--- config.mk ---
export PLATFORM = ihp-sg13g2
export DESIGN_NAME = shared_gate_arbiter
export DESIGN_NICKNAME = d
export VERILOG_FILES = /design/src/rtl/shared_gate_pkg.sv /design/src/rtl/shared_gate_arbiter_rr.sv /design/src/rtl/shared_gate_arbiter.sv
export SDC_FILE = /design/constraint.sdc
export NUM_CORES = 1
export LEC_CHECK = 0
export BUFFER_PORTS_ARGS = -buffer_cell sg13g2_buf_2
export CORE_MARGIN = 20
export CORE_UTILIZATION = 25
export DETAILED_ROUTE_END_ITERATION = 10
export HOLD_SLACK_MARGIN = 0.03
export PLACE_DENSITY_LB_ADDON = 0.08
export SETUP_SLACK_MARGIN = 0.1
export SYNTH_ARGS = -nofsm -noshare
export SYNTH_HDL_FRONTEND = slang
export SYNTH_SLANG_ARGS = --single-unit
--- constraint.sdc ---
create_clock -name clk -period 1.6 [get_ports clk]
set_clock_uncertainty 0.1 [all_clocks]
set_input_delay 0.32 -clock clk [delete_from_list [all_inputs] [get_ports clk]]
set_output_delay 0.32 -clock clk [all_outputs]
set_load 0.05 [all_outputs]
--- src/rtl/shared_gate_pkg.sv ---
// Shared types for the shared gate arbiter.
// Optional per-request op select is enabled by GATE_OP_SEL_EN.
package shared_gate_pkg;

  typedef enum logic [1:0] {
    IDLE = 2'd0,
    EXEC = 2'd1,
    RESP = 2'd2
  } state_t;

  localparam logic [1:0] OP_AND  = 2'b00;
  localparam logic [1:0] OP_OR   = 2'b01;
  localparam logic [1:0] OP_XOR  = 2'b10;
  localparam logic [1:0] OP_NAND = 2'b11;

endpackage

--- src/rtl/shared_gate_arbiter_rr.sv ---
// Combinational round-robin arbiter.
// Search starts one past ptr; lowest distance wins.
module rr_arbiter #(
  parameter int N_REQ = 4,
  parameter int ID_W  = $clog2(N_REQ)
) (
  input  logic [N_REQ-1:0] req,
  input  logic [ID_W-1:0]  ptr,
  output logic [N_REQ-1:0] gnt,
  output logic [ID_W-1:0]  gnt_idx,
  output logic             any_req
);

  function automatic int wrap(input int p, input int k);
    return (p + k) % N_REQ;
  endfunction

  always_comb begin
    gnt     = '0;
    gnt_idx = '0;
    any_req = |req;
    // Walk farthest-first so the nearest match is the last write.
    for (int k = N_REQ; k >= 1; k--) begin
      if (req[ID_W'(wrap(int'(ptr), k))]) begin
        gnt     = '0;
        gnt[ID_W'(wrap(int'(ptr), k))] = 1'b1;
        gnt_idx = ID_W'(wrap(int'(ptr), k));
      end
    end
  end

endmodule

--- src/rtl/shared_gate_arbiter.sv ---
// One registered bitwise gate shared by N_REQ requesters.
// Define GATE_OP_SEL_EN to add per-request op select (req_op).
module shared_gate_arbiter #(
  parameter int N_REQ = 4,
  parameter int WIDTH = 8,
  parameter int ID_W  = 2
) (
  input  logic                   clk,
  input  logic                   rst,
  input  logic [N_REQ-1:0]       req_valid,
  output logic [N_REQ-1:0]       req_ready,
  input  logic [N_REQ*WIDTH-1:0] req_a,
  input  logic [N_REQ*WIDTH-1:0] req_b,
`ifdef GATE_OP_SEL_EN
  input  logic [N_REQ*2-1:0]     req_op,
`endif
  output logic                   rsp_valid,
  input  logic                   rsp_ready,
  output logic [WIDTH-1:0]       rsp_data,
  output logic [ID_W-1:0]        rsp_id
);
  import shared_gate_pkg::*;

  state_t           r_state;
  state_t           w_next;
  logic [ID_W-1:0]  r_ptr;
  logic [ID_W-1:0]  r_id_q;
  logic [WIDTH-1:0] r_a_q;
  logic [WIDTH-1:0] r_b_q;
  logic [WIDTH-1:0] r_rsp_data;
  logic [ID_W-1:0]  r_rsp_id;
  logic [N_REQ-1:0] w_gnt;
  logic [ID_W-1:0]  w_gnt_idx;
  logic             w_any;
  logic             w_xfer;
  logic [WIDTH-1:0] w_res;
`ifdef GATE_OP_SEL_EN
  logic [1:0]       r_op_q;
`endif

  rr_arbiter #(
    .N_REQ (N_REQ),
    .ID_W  (ID_W)
  ) u_arb (
    .req     (req_valid),
    .ptr     (r_ptr),
    .gnt     (w_gnt),
    .gnt_idx (w_gnt_idx),
    .any_req (w_any)
  );

  assign req_ready = (r_state == IDLE) ? w_gnt : '0;
  assign w_xfer    = (r_state == IDLE) && w_any;
  assign rsp_valid = (r_state == RESP);
  assign rsp_data  = r_rsp_data;
  assign rsp_id    = r_rsp_id;

  always_comb begin
    w_res = r_a_q & r_b_q;
`ifdef GATE_OP_SEL_EN
    unique case (r_op_q)
      OP_AND:  w_res = r_a_q & r_b_q;
      OP_OR:   w_res = r_a_q | r_b_q;
      OP_XOR:  w_res = r_a_q ^ r_b_q;
      OP_NAND: w_res = ~(r_a_q & r_b_q);
      default: w_res = r_a_q & r_b_q;
    endcase
`endif
  end

  always_ff @(posedge clk or posedge rst) begin
    if (rst) r_state <= IDLE;
    else     r_state <= w_next;
  end

  always_comb begin
    w_next = r_state;
    unique case (r_state)
      IDLE:    if (w_any) w_next = EXEC;
      EXEC:    w_next = RESP;
      RESP:    if (rsp_ready) w_next = IDLE;
      default: w_next = IDLE;
    endcase
  end

  always_ff @(posedge clk or posedge rst) begin
    if (rst) begin
      r_ptr      <= ID_W'(N_REQ - 1);
      r_id_q     <= '0;
      r_a_q      <= '0;
      r_b_q      <= '0;
      r_rsp_data <= '0;
      r_rsp_id   <= '0;
`ifdef GATE_OP_SEL_EN
      r_op_q     <= OP_AND;
`endif
    end else begin
      if (w_xfer) begin
        r_ptr  <= w_gnt_idx;
        r_id_q <= w_gnt_idx;
        r_a_q  <= req_a[int'(w_gnt_idx)*WIDTH +: WIDTH];
        r_b_q  <= req_b[int'(w_gnt_idx)*WIDTH +: WIDTH];
`ifdef GATE_OP_SEL_EN
        r_op_q <= req_op[int'(w_gnt_idx)*2 +: 2];
`endif
      end
      if (r_state == EXEC) begin
        r_rsp_data <= w_res;
        r_rsp_id   <= r_id_q;
      end
    end
  end

endmodule

---- Yosys cells after proc, flatten, opt, wreduce, memory -nomap -nowiden ----
Index checks and enable logic that the tools add are counted.
Widths: inputs -> output; s select.
storage, ports and cells
  register bits ........................... 32
  bits of input ports ..................... 71
  output and inout bits ................... 15
  logic and storage cells ................. 66
cells by class
  add/sub/neg operators ................... 4
  order comparisons ....................... 8
  equality and inequality tests ........... 4
  shift operators ......................... 2
  muxes and demuxes ....................... 32
  bitwise operators ....................... 1
  reductions and logical operators ........ 8
operators by type and width
  kind                 count
  $shiftx 32x6->8      2
  $mux 4               5
  $lt 2x4->1 const B   4
  $mux 1               12
  $mux 2               6
  $and 8x8->8          1
  $bmux 1 s2           4
  $demux 1 s2          4
  $ge 2x1->1 const B   4
  $pmux 2 s3           1
  $logic_and 1x1->1    5
  $add 2x1->2 const B  2
  $add 2x2->2 const B  2
  $reduce_or 4->1      1
  $eq 2x1->1 const B   1
  $eq 2x2->1 const B   1
  $logic_not 2->1      1
  $ne 2x1->1 const B   1
  $ne 2x2->1 const B   1
  $reduce_and 2->1     1

---- Depth between registers and ports, before layout ----
Gate-level depths: netlist (run 1).
  depth after elaboration ................. 10
  depth in mapped cells ................... 9
  mapped depth without buffers ............ 6

---- By module ----
From an unflattened synthesis (run 1), not the netlist that was laid out.
second synthesis, totals
  cells, all modules ...................... 143
  area total of the unflattened synthesis .. 3,311.2 um^2
modules (own cells, without submodules)
  module               times used  cells an instance  area an instance (um^2)  seq. area each (um^2)
  shared_gate_arbiter  1           118                3,080.9                  1,567.6
  rr_arbiter           1           25                 230.4                    0.0

---- Worst setup path after synthesis (run 1) ----
OpenSTA, ideal clock, no wires.
  path kind ............................... input -> output
  from .................................... input req_valid[1]
  to ...................................... output req_ready[0]
  arrival ................................. 1.034 ns
  required time ........................... 1.180 ns
  setup slack ............................. 0.146 ns
  cell stages on the path ................. 5
  path buffers ............................ 2
  cells stage by stage .................... and2_1 buf_4 buf_1 o21ai_1 and4_1
on the way
  cells in the longest elaborated chain, start to end .. 8
  elaborated cells between the ends (all ways) .. 17
  those cells by class .................... mux (17)
RTL lines
  item                                        line                          RTL
  start, declared                             shared_gate_arbiter.sv:10     input logic [N_REQ-1:0] req_valid,
  $bmux 1 s2                                  shared_gate_arbiter_rr.sv:24  if (req[ID_W'(wrap(int'(ptr), k))]) begin
  $mux 1 (not written as such) (2 in series)  shared_gate_arbiter_rr.sv:24
  $mux 4 (3 in series)                        shared_gate_arbiter_rr.sv:24
  $mux 4 (*)                                  shared_gate_arbiter_rr.sv:24
  $mux 4 (*)                                  shared_gate_arbiter.sv:52     assign req_ready = (r_state == IDLE) ? w_gnt : '0;
  end, declared                               shared_gate_arbiter.sv:11     output logic [N_REQ-1:0] req_ready,
Every way passes the cells marked *; elsewhere a longest branch is shown, timed or not. The select of a mux whose other input is x is not followed.

---- Worst setup path after layout (run 1) ----
  from .................................... register r_ptr[0]
  to ...................................... output req_ready[1]
on the way
  cells in the longest elaborated chain, start to end .. 10
  elaborated cells between the ends (all ways) .. 41
  those cells by class .................... add/sub (4); order compare (8); mux (25); reduce/logical (4)
RTL lines
  item                                                            line                          RTL
  start, declared                                                 shared_gate_arbiter.sv:26     logic [ID_W-1:0] r_ptr;
  start signal, assigned                                          shared_gate_arbiter.sv:88     r_ptr <= ID_W'(N_REQ - 1);
  start signal, assigned                                          shared_gate_arbiter.sv:99     r_ptr <= w_gnt_idx;
  $add 2x1->2                                                     shared_gate_arbiter_rr.sv:15  return (p + k) % N_REQ;
  $lt 2x4->1 (not written as such) or $ge 2x1->1 (tied branches)  shared_gate_arbiter_rr.sv:26  gnt[ID_W'(wrap(int'(ptr), k))] = 1'b1;
  $logic_and 1x1->1 (not written as such)                         shared_gate_arbiter_rr.sv:26
  $mux 1 (not written as such)                                    shared_gate_arbiter_rr.sv:26
  $demux 1 s2                                                     shared_gate_arbiter_rr.sv:26
  $mux 4 (3 in series)                                            shared_gate_arbiter_rr.sv:24
  $mux 4 (*)                                                      shared_gate_arbiter_rr.sv:24
  $mux 4 (*)                                                      shared_gate_arbiter.sv:52
Marked as above.

==> flow_summary.rst, run 1 <==
.. list-table::
   :header-rows: 1

   * - Metric
     - Value
   * - Result of the run
     - complete, no violations
   * - Sum of net half-perimeters after detailed placement
     - 11600 microns
   * - Buffers plus inverters on the worst setup path
     - 2
   * - Leading post-synthesis cells by cell area
     - dfrbpq_1, o21ai_1, nand2_1
   * - Global-route wire length before repair
     - 20200 microns
   * - Number of core rows
     - 35
   * - Proportion of layout cells with a drive suffix above 1
     - around a quarter
   * - Crit path capture type
     - output pin
   * - Total power
     - 4.23 mW
   * - Pin count of the biggest net entering global routing
     - 9
   * - Number of detailed-route iterations in the first pass
     - 4
   * - Number of ports placed on the die boundary
     - 86
   * - VDD IR-drop max
     - ~6 mV
   * - Top Family by Delay on Critical Path
     - buffers and inverters
   * - Final Core Density
     - 32.4%
   * - DRT Wirelength
     - 13600 microns
   * - Distinct cell type count of the synthesized netlist
     - 26
   * - Hold/Removal Path Class
     - register to register
   * - Commonest cells after routing, fill and taps aside
     - buf_2, o21ai_1, nand2_1
   * - Fin worst setup slack
     - 0.159 ns
   * - Buffers added on ports
     - 83
   * - Number of max-fanout violations in the final report
     - 0
   * - GP Congestion
     - slightly above 0.5
   * - Die Footprint
     - 31300 sq um
   * - Worst Path Class, Setup
     - register to output pin
   * - Mean routed wirelength per cell
     - 27.8 microns
   * - Yosys top cell by area
     - dfrbpq_1
   * - Average cell area after synthesis
     - 12.9 sq um
   * - Die width
     - about 180 microns
   * - Synthesized cell area
     - approximately 4700 sq um
   * - Final Hold Fails
     - 0
   * - Critical path arrival
     - 1.02 ns
   * - Synthesis-to-finish area growth
     - 24.7%
   * - Fill cell total of the finished layout
     - 1288
   * - Clock Latency Late Sink
     - 0.22 ns
   * - Via count of the first global-routing pass
     - 3036
   * - Category of the worst setup path launch point
     - register
   * - Root Driver
     - buf_4
   * - Vertical extent of the die
     - 177 microns
   * - Critical path fanouts, max
     - 6
   * - Post-route minimum period
     - 1.44 ns
   * - Hold_ws
     - 0.182 ns
   * - Worst slew margin relative to its limit
     - between 90% and 100%
   * - Count of routing violations after the opening detailed-route iteration
     - 123
   * - Worst-path clk slew
     - approximately 0.04 ns
   * - CTS sink count
     - 32
   * - Global Route Usage Sum
     - 5.83%
   * - Max Cap Viol
     - 0
   * - Max incr delay on CP
     - 0.21 ns
   * - Setup Slack @ Placement
     - -0.0207 ns
   * - Final sum of negative setup slack
     - 0 ns
   * - Synthesis Warnings
     - 1
   * - Total CTS buffers
     - 9
   * - Effective utilization at floorplan
     - 26.0%
   * - H-tree Lvls
     - 3
   * - Maximum number of buffers from clock root to sink
     - 2
   * - Post-layout nets
     - 564
   * - Most common cell after layout, fill and taps aside
     - buf_2
   * - Unrepaired setup endpoints after global routing
     - yes
   * - Final setup violating endpoints
     - 0
   * - Std-Cell Core Area
     - 18000 sq um
   * - Antenna violations before repair
     - 0
   * - Antenna viol nets, final
     - 0
   * - Number of well taps
     - 0
   * - Maximum clock frequency
     - 694 MHz
   * - TritonCTS clock tree
     - done
   * - Sequential fraction of the synthesis area
     - around 33%
   * - Slowest CP cell
     - dfrbpq_2
   * - Grt total ovfl
     - 0
   * - Crit path required time
     - 1.18 ns
   * - Final number of max-transition violations
     - 0
   * - # diodes
     - 0
   * - Cell breakdown of the critical path
     - a21oi_1 -> buf_2 -> nor2_1 -> o21ai_1 -> and3_1 -> buf_4
   * - Post-DR vias/cell
     - 5.95
   * - Leakage
     - 776 nW
   * - Synth top area share
     - approximately 33%
   * - Part of the cycle the worst path needs
     - between 90% and 100%
   * - Via count of the routed design
     - approximately 3000
   * - Number of remaining DRC errors
     - 0
   * - Power density normalized to cell area
     - 724 nW/um^2
   * - Number of register bits inferred by synthesis
     - 32
   * - Transition time at the pin with the least slew margin
     - between 0.2 and 0.25 ns
   * - Number of standard cells after synthesis
     - 364
==> metrics by stage <==
| stage | cells | area [sq um] |
|---|---|---|
| 2_1_floorplan | 365 | 4700 |
| 3_3_place_gp | 479 | 5660 |
| 3_5_place_dp | 479 | 5660 |
| 4_1_cts | 488 | 5800 |
| 5_1_grt | 491 | 5850 |
| 6_report | 491 | 5850 |
==> Yosys cell counts, drive strengths merged <==
library cell,instances
o21ai,75
nand2,52
buf,40
dfrbpq,32
nand3,32
nand4,32
a21oi,20
and2,19
nor2b,19
or3,18
nor2,6
inv,3
mux2,3
nand2b,3
or2,3
a21o,1
a221oi,1
a22oi,1
and3,1
and4,1
nor4,1
tielo,1
==> final timing paths <==
path | from | to | slack, ns | depth (start not counted)
max | r_ptr[0]$_DFFE_PP1P_ | req_ready[1] | 0.16 | 6
min | rsp_data[2]$_DFFE_PP0P_ | rsp_data[2]$_DFFE_PP0P_ | 0.18 | 2
max reg2reg | r_ptr[0]$_DFFE_PP1P_ | r_b_q[7]$_DFFE_PP0P_ | 0.21 | 7
min reg2reg | rsp_data[2]$_DFFE_PP0P_ | rsp_data[2]$_DFFE_PP0P_ | 0.18 | 2
max in group asynchronous | rst | rsp_data[7]$_DFFE_PP0P_ | 0.75 | 3
min in group asynchronous | rst | rsp_data[2]$_DFFE_PP0P_ | 0.34 | 2
==> kinds of logic after synthesis <==
group	after synthesis	synth area share (%)
AOI/OAI and AO/OA	98	19.2
buffers and inverters	43	9.25
DFF	32	33.4
other	1	0.155
muxes	3	1.16
and+or+nand+nor	187	36.8
==> worst reg2reg max path: stages, from the launching register on <==
cell      delay [ns]
dfrbpq_2        0.21
and2_2          0.11
or3_1           0.16
a22oi_1         0.14
buf_4           0.17
buf_2           0.13
nand4_1         0.16
nand4_1         0.08
==> cell type report <==
type | count | area [sq um] | area share, %
Clock buffer | 9 | 131 | 2.23
Multi-Input combinational cell | 288 | 2680 | 45.9
Tie cell | 2 | 14.5 | 0.248
Inverter | 3 | 18.1 | 0.310
Timing Repair Buffer | 157 | 1430 | 24.5
Sequential cell | 32 | 1570 | 26.9
==> registers in the layout, indices dropped and copies added (netlist names) <==
register	count
r_ptr	2
rsp_data	8
r_id_q	2
r_b_q	8
r_a_q	8
r_state	2
rsp_id	2
==> metal layers <==
metal	global-route usage [%]	wire length (microns)
Metal2	14.2	7030
Metal3	9.63	6470
Metal4	0	136
Metal5	0	0
==> report_power, final <==
group | switching (mW) | internal (mW)
Combinational | 1.24 | 0.825
Clock | 0.180 | 0.205
Sequential | 0.143 | 1.64
==> repair_timing <==
item / CTS / global route
pin swaps: 0 / 2
endpoints found under the setup margin: 1 / 7
gates cloned: 0 / 0
setup buffers: 0 / 3
resized for setup: 4 / 6
hold buffers: 0 / 0
Note: power is estimated with default switching activity, not from simulation.
==> run 2: changes to the inputs <==
==> constraint.sdc (replaced) <==
create_clock -name clk -period 1.8 [get_ports clk]
set_clock_uncertainty 0.1 [all_clocks]
set_input_delay 0.36 -clock clk [delete_from_list [all_inputs] [get_ports clk]]
set_output_delay 0.36 -clock clk [all_outputs]
set_load 0.05 [all_outputs]
==> run 2 against run 1 <==
Register-to-register slack better by 0.08 ns. Combinational power fell by 14%. Cell count down 1.4%. First-iteration DRC count rose by 41%. Highest routed layer is now Metal5. Via count hardly changed. Largest cell class unchanged. Sequential share of layout area grew 0.56 points. Critical endpoint is now req_ready[0]. Routed wire length increased by 3.2%. Worst setup slack better by 0.13 ns.
==> flow_summary.rst, run 2 (same netlist as run 1, synthesis figures left out) <==
.. list-table::
   :header-rows: 1

   * - Metric
     - Value
   * - Result of the run
     - complete, no violations
   * - GP Congestion
     - 0.514
   * - Category of the worst setup path launch point
     - register
   * - Sum of net half-perimeters after detailed placement
     - 11800 microns
   * - Vertical extent of the die
     - about 180 microns
   * - Total power
     - 3.70 mW
   * - Root Driver
     - buf_4
   * - Commonest cells after routing, fill and taps aside
     - buf_2, o21ai_1, buf_1
   * - Global-route wire length before repair
     - 20800 microns
   * - Worst Path Class, Setup
     - register to output pin
   * - Unrepaired setup endpoints after global routing
     - no
   * - Number of well taps
     - 0
   * - Metal3 WL
     - 6560 microns
   * - Final Hold Fails
     - 0
   * - Number of detailed-route iterations in the first pass
     - 4
   * - Mean routed wirelength per cell
     - 29.1 microns
   * - Detailed-routed wire length on Metal4
     - 176 microns
   * - Number of ports placed on the die boundary
     - 86
   * - Leakage
     - 782 nW
   * - Maximum number of buffers from clock root to sink
     - 2
   * - Final sum of negative setup slack
     - 0 ns
   * - TritonCTS clock tree
     - done
   * - Via count of the routed design
     - 2920
   * - Final number of max-transition violations
     - 0
   * - # diodes
     - 0
   * - Antenna viol nets, final
     - 0
   * - Post-DR vias/cell
     - 6.03
   * - Final setup violating endpoints
     - 0
   * - Most common cell after layout, fill and taps aside
     - buf_2
   * - Hold/Removal Path Class
     - register to register
   * - Worst slew margin relative to its limit
     - 83.6%
   * - Fill cell total of the finished layout
     - 1284
   * - Buffers added on ports
     - 83
   * - Count of routing violations after the opening detailed-route iteration
     - 174
   * - Setup Buffers After CTS
     - 0
   * - Part of the cycle the worst path needs
     - 83.8%
   * - Number of max-fanout violations in the final report
     - 0
   * - Clock Latency Late Sink
     - 0.23 ns
   * - Die Footprint
     - 31300 sq um
   * - Std-Cell Core Area
     - between 15000 and 20000 sq um
   * - Number of remaining DRC errors
     - 0
   * - Post-route minimum period
     - ~1.5 ns
   * - Post-layout nets
     - between 500 and 600
   * - Crit path capture type
     - output pin
   * - Total CTS buffers
     - 9
   * - Power density normalized to cell area
     - roughly 650 nW/um^2
   * - CTS sink count
     - 32
   * - Transition time at the pin with the least slew margin
     - 0.411 ns
   * - VDD IR-drop max
     - between 3 and 4 mV
   * - H-tree Lvls
     - 3
   * - Antenna violations before repair
     - 0
   * - Critical path fanouts, max
     - 6
   * - Number of core rows
     - 35
   * - Maximum clock frequency
     - 663 MHz
   * - Resized cells post-CTS
     - 0
   * - Hold-fix buffers, CTS
     - 0
   * - Synthesis-to-finish area growth
     - 21.9%
   * - DRT Wirelength
     - 14100 microns
   * - Grt total ovfl
     - 0
   * - Max Cap Viol
     - 0
   * - Crit path required time
     - roughly 1.3 ns
   * - Proportion of layout cells with a drive suffix above 1
     - between 20% and 30%
   * - Pin count of the biggest net entering global routing
     - 9
   * - Effective utilization at floorplan
     - 26.0%
   * - Worst-path clk slew
     - 0.04 ns
   * - Die width
     - between 150 and 200 microns
   * - Critical path arrival
     - 1.05 ns
   * - Length of routed wiring on Metal2
     - 7330 microns
   * - Global Route Usage Sum
     - 6.09%
   * - Via count of the first global-routing pass
     - 3001
## run 2: cell count changes in the layout (fill, tap and decap cells not counted)
cell      previous run  this run
and2_2               1         0
buf_8                4         3
and2_1              18        19
dfrbpq_1            30        32
dfrbpq_2             2         0
buf_2              101        92
buf_4               15         9
buf_1               46        55
## run 2: final timing paths
kind	to	start	cells after the start	slack, ns
max in group asynchronous	r_a_q[7]$_DFFE_PP0P_	rst	3	0.89
hold / removal	rsp_data[0]$_DFFE_PP0P_	rsp_data[0]$_DFFE_PP0P_	2	0.18
min in group asynchronous	rsp_data[4]$_DFFE_PP0P_	rst	2	0.39
hold reg to reg	rsp_data[0]$_DFFE_PP0P_	rsp_data[0]$_DFFE_PP0P_	2	0.18
setup / recovery	req_ready[0]	r_ptr[0]$_DFFE_PP1P_	4	0.29
setup reg to reg	r_b_q[6]$_DFFE_PP0P_	r_ptr[0]$_DFFE_PP1P_	7	0.29
## run 2: routing by layer
layer	track usage (%)	share of wire (%)
Metal5	0	0.043
Metal2	15.1	52
Metal3	9.85	47
Metal4	0	1.3
## run 2: where the power goes
part | switching (mW) | internal [mW] | total, mW
Clock | 0.169 | 0.182 | 0.352
Sequential | 0.125 | 1.45 | 1.57
Combinational | 1.10 | 0.672 | 1.78
## run 2: worst max-delay path: stages, from the launching register on
cell	delay, ns
dfrbpq_1	0.23
and2_1	0.14
o21ai_1	0.12
and4_1	0.19
buf_2	0.15
## run 2: per-stage QoR
stage / utilization (%) / std cells / setup slack [ns] / cell area (sq um) / hold slack [ns]
4_1_cts: 31.7 / 484 / 0.271 / 5720 / 0.188
2_1_floorplan: - / 365 / 0.266 / 4700 / 0.172
3_3_place_gp: 31.0 / 475 / 0.119 / 5580 / 0.172
5_1_grt: 31.7 / 484 / 0.151 / 5720 / 0.207
3_5_place_dp: 31.0 / 475 / 0.103 / 5580 / 0.177
6_report: 31.7 / 484 / 0.291 / 5720 / 0.184
## run 2: final cells by class
type	instances	area, sq um	area share [%]
tie cells	2	14.5	0.254
inverters	3	18.1	0.317
clock buffers	9	131	2.29
flip-flops and latches	32	1570	27.4
multi-input cells	288	2680	46.9
repair buffers	150	1300	22.8
==> run 3: changes to the inputs <==
==> constraint.sdc (replaced) <==
create_clock -name clk -period 1.4 [get_ports clk]
set_clock_uncertainty 0.1 [all_clocks]
set_input_delay 0.28 -clock clk [delete_from_list [all_inputs] [get_ports clk]]
set_output_delay 0.28 -clock clk [all_outputs]
set_load 0.05 [all_outputs]
==> run 3 against run 2 <==
Largest power group unchanged. First-iteration DRC count fell by 3.4%. Cell count rose by 8.1%. Critical path type is now primary input to output pin. Via count rose by 6.3%. Sequential cell count did not move. The run now ends with negative setup slack unresolved. Die area did not move. Sequential power rose by 29%. Sequential share of layout area fell by 4.0 points.
==> flow_summary.rst, run 3 (same netlist as run 1, synthesis figures left out) <==
.. list-table::
   :header-rows: 1

   * - Metric
     - Value
   * - Crit path capture type
     - output pin
   * - Number of max-fanout violations in the final report
     - 0
   * - Mean routed wirelength per cell
     - around 28 microns
   * - Std-Cell Core Area
     - between 15000 and 20000 sq um
   * - Depth of the critical timing path with buffers and inverters included
     - 7
   * - Post-layout nets
     - 596
   * - Via count of the first global-routing pass
     - approximately 3300
   * - DRT Wirelength
     - 14800 microns
   * - VDD IR-drop max
     - 14.8 mV
   * - Power density normalized to cell area
     - 854 nW/um^2
   * - Slowest CP cell
     - nor2_1
   * - Worst Path Class, Setup
     - primary input to output pin
   * - Sum of net half-perimeters after detailed placement
     - 11900 microns
   * - Placed insts
     - between 400 and 500
   * - Leakage
     - 749 nW
   * - Final sum of negative setup slack
     - -0.0116 ns
   * - Worst slew margin relative to its limit
     - between 90 and 100%
   * - Maximum number of buffers from clock root to sink
     - 2
   * - Cell breakdown of the critical path
     - buf_2 -> buf_1 -> nor2_1 -> nor2_2 -> o21ai_1 -> and3_1 -> buf_8
   * - Global-route wire length before repair
     - between 20000 and 25000 microns
   * - Worst hold start
     - rsp_ready
   * - Root Driver
     - buf_4
   * - Reg2Reg Launch Point
     - r_ptr[0]$_DFFE_PP1P_
   * - Die width
     - 177 microns
   * - Critical path fanouts, max
     - 5
   * - Pin count of the biggest net entering global routing
     - 9
   * - Worst-path clk slew
     - approximately 0.040 ns
   * - Fin worst setup slack
     - -0.0116 ns
   * - Antenna viol nets, final
     - 0
   * - Total CTS buffers
     - 9
   * - TritonCTS clock tree
     - done
   * - Critical path arrival
     - approximately 1 ns
   * - Post-DR vias/cell
     - 5.94
   * - Buffers added on ports
     - between 80 and 90
   * - Commonest cells after routing, fill and taps aside
     - buf_2, o21ai_1, nand2_1
   * - H-tree Lvls
     - 3
   * - Category of the worst setup path launch point
     - primary input
   * - Transition time at the pin with the least slew margin
     - a little over 0.2 ns
   * - Part of the cycle the worst path needs
     - 101%
   * - Hold-fix buffers, CTS
     - 0
   * - Grt total ovfl
     - 0
   * - Number of core rows
     - 35
   * - Depth of the worst hold-timing path
     - 3
   * - Most common cell after layout, fill and taps aside
     - buf_2
   * - CTS sink count
     - 32
   * - Count of routing violations after the opening detailed-route iteration
     - between 150 and 200
   * - Worst R2R Path Depth
     - 9
   * - Max Cap Viol
     - 0
   * - Vertical extent of the die
     - 177 microns
   * - Proportion of layout cells with a drive suffix above 1
     - 30.4%
   * - Antenna violations before repair
     - 0
   * - GP Congestion
     - about 0.52
   * - Synthesis-to-finish area growth
     - 43.3%
   * - Via count of the routed design
     - 3105
   * - Final number of max-transition violations
     - 0
   * - Unrepaired setup endpoints after global routing
     - yes
   * - Buffers plus inverters on the worst setup path
     - 3
   * - Number of ports placed on the die boundary
     - 86
   * - Result of the run
     - complete, but fails checks
   * - Number of detailed-route iterations in the first pass
     - 4
   * - Sink of the worst hold path
     - r_state[1]$_DFFE_PP0P_
   * - Setup Slack @ Placement
     - -0.127 ns
   * - # diodes
     - 0
   * - Number of well taps
     - 0
   * - Fill cell total of the finished layout
     - between 1000 and 1500
   * - Clock Latency Late Sink
     - 0.23 ns
   * - Non-filler cells in the finished layout
     - 523
   * - Effective utilization at floorplan
     - around a quarter
   * - Top Family by Delay on Critical Path
     - simple AND/OR/NAND/NOR gates
   * - Die Footprint
     - 31300 sq um
   * - Crit path required time
     - 1.02 ns
   * - Number of remaining DRC errors
     - 0
   * - Maximum clock frequency
     - 708 MHz
   * - Capture point of the worst reg-to-reg path
     - r_b_q[5]$_DFFE_PP0P_
   * - Post-route minimum period
     - 1.41 ns
   * - Hold/Removal Path Class
     - primary input to register
   * - Max incr delay on CP
     - 0.16 ns
   * - Global Route Usage Sum
     - 6.36%
   * - Failing checks
     - negative setup slack
   * - Final setup violating endpoints
     - 1
   * - Final Hold Fails
     - 0
   * - Reg2Reg Setup Slack
     - 0 ns
-- run 3: cell count changes in the layout (fill, tap and decap cells not counted), sizes merged --
cell  before  now
buf      159  198
-- run 3: timing repair --
item                       CTS  global route
setup buffers               14             5
setup endpoints to repair   18            18
gates resized for setup     64             4
pin swaps                   51            34
-- run 3: worst reg2reg max path: cells and delay by family, from the launching register on --
family / cells / stage delay (ns)
AOI/OAI and AO/OA: 1 / 0.15
buffers and inverters: 4 / 0.35
DFF: 1 / 0.21
and+or+nand+nor: 4 / 0.45
-- run 3: worst max path at each step --
stage | start | end
finish | req_valid[3] | req_ready[1]
global route | r_ptr[1]$_DFFE_PP1P_ | req_ready[1]
CTS | r_ptr[1]$_DFFE_PP1P_ | req_ready[1]
detailed placement | req_valid[1] | r_b_q[4]$_DFFE_PP0P_
global placement | req_valid[1] | r_b_q[4]$_DFFE_PP0P_
floorplan | req_valid[1] | r_b_q[7]$_DFFE_PP0P_
-- run 3: power by group --
part | internal, mW | total, mW | switching [mW]
clock network | 0.234 | 0.447 | 0.212
registers | 1.87 | 2.02 | 0.153
logic | 1.65 | 3.27 | 1.61
total | 3.76 | 5.73 | 1.98
-- run 3: layer usage --
| metal | GRT usage [%] | part of all wire [%] | up-vias | routed length (microns) |
|---|---|---|---|---|
| Metal5 | 0 | 0 | - | 0 |
| Metal4 | 0 | 1.8 | 0 | 259 |
| Metal3 | 10.5 | 48 | 47 | 7030 |
| Metal2 | 15.5 | 51 | 1422 | 7490 |
| Metal1 | - | - | 1636 | - |
-- run 3: layout make-up --
| cell class | count | area (sq um) | share of cell area (%) |
|---|---|---|---|
| Multi-Input combinational cell | 288 | 2700 | 40.2 |
| Timing Repair Buffer | 189 | 2280 | 34.0 |
| Inverter | 3 | 18.1 | 0.270 |
| Tie cell | 2 | 14.5 | 0.216 |
| Sequential cell | 32 | 1570 | 23.4 |
| Clock buffer | 9 | 131 | 1.94 |
-- run 3: through the flow --
step	cell area (sq um)	hold WS [ns]	total power [mW]	util, %
after floorplan	4700	0.172	3.65	-
after CTS	6580	0.153	5.58	36.5
after global placement	5900	0.172	4.49	32.7
after detailed placement	5900	0.174	4.51	32.7
after global routing	6720	0.156	6.10	37.3
final	6720	0.156	5.73	37.3
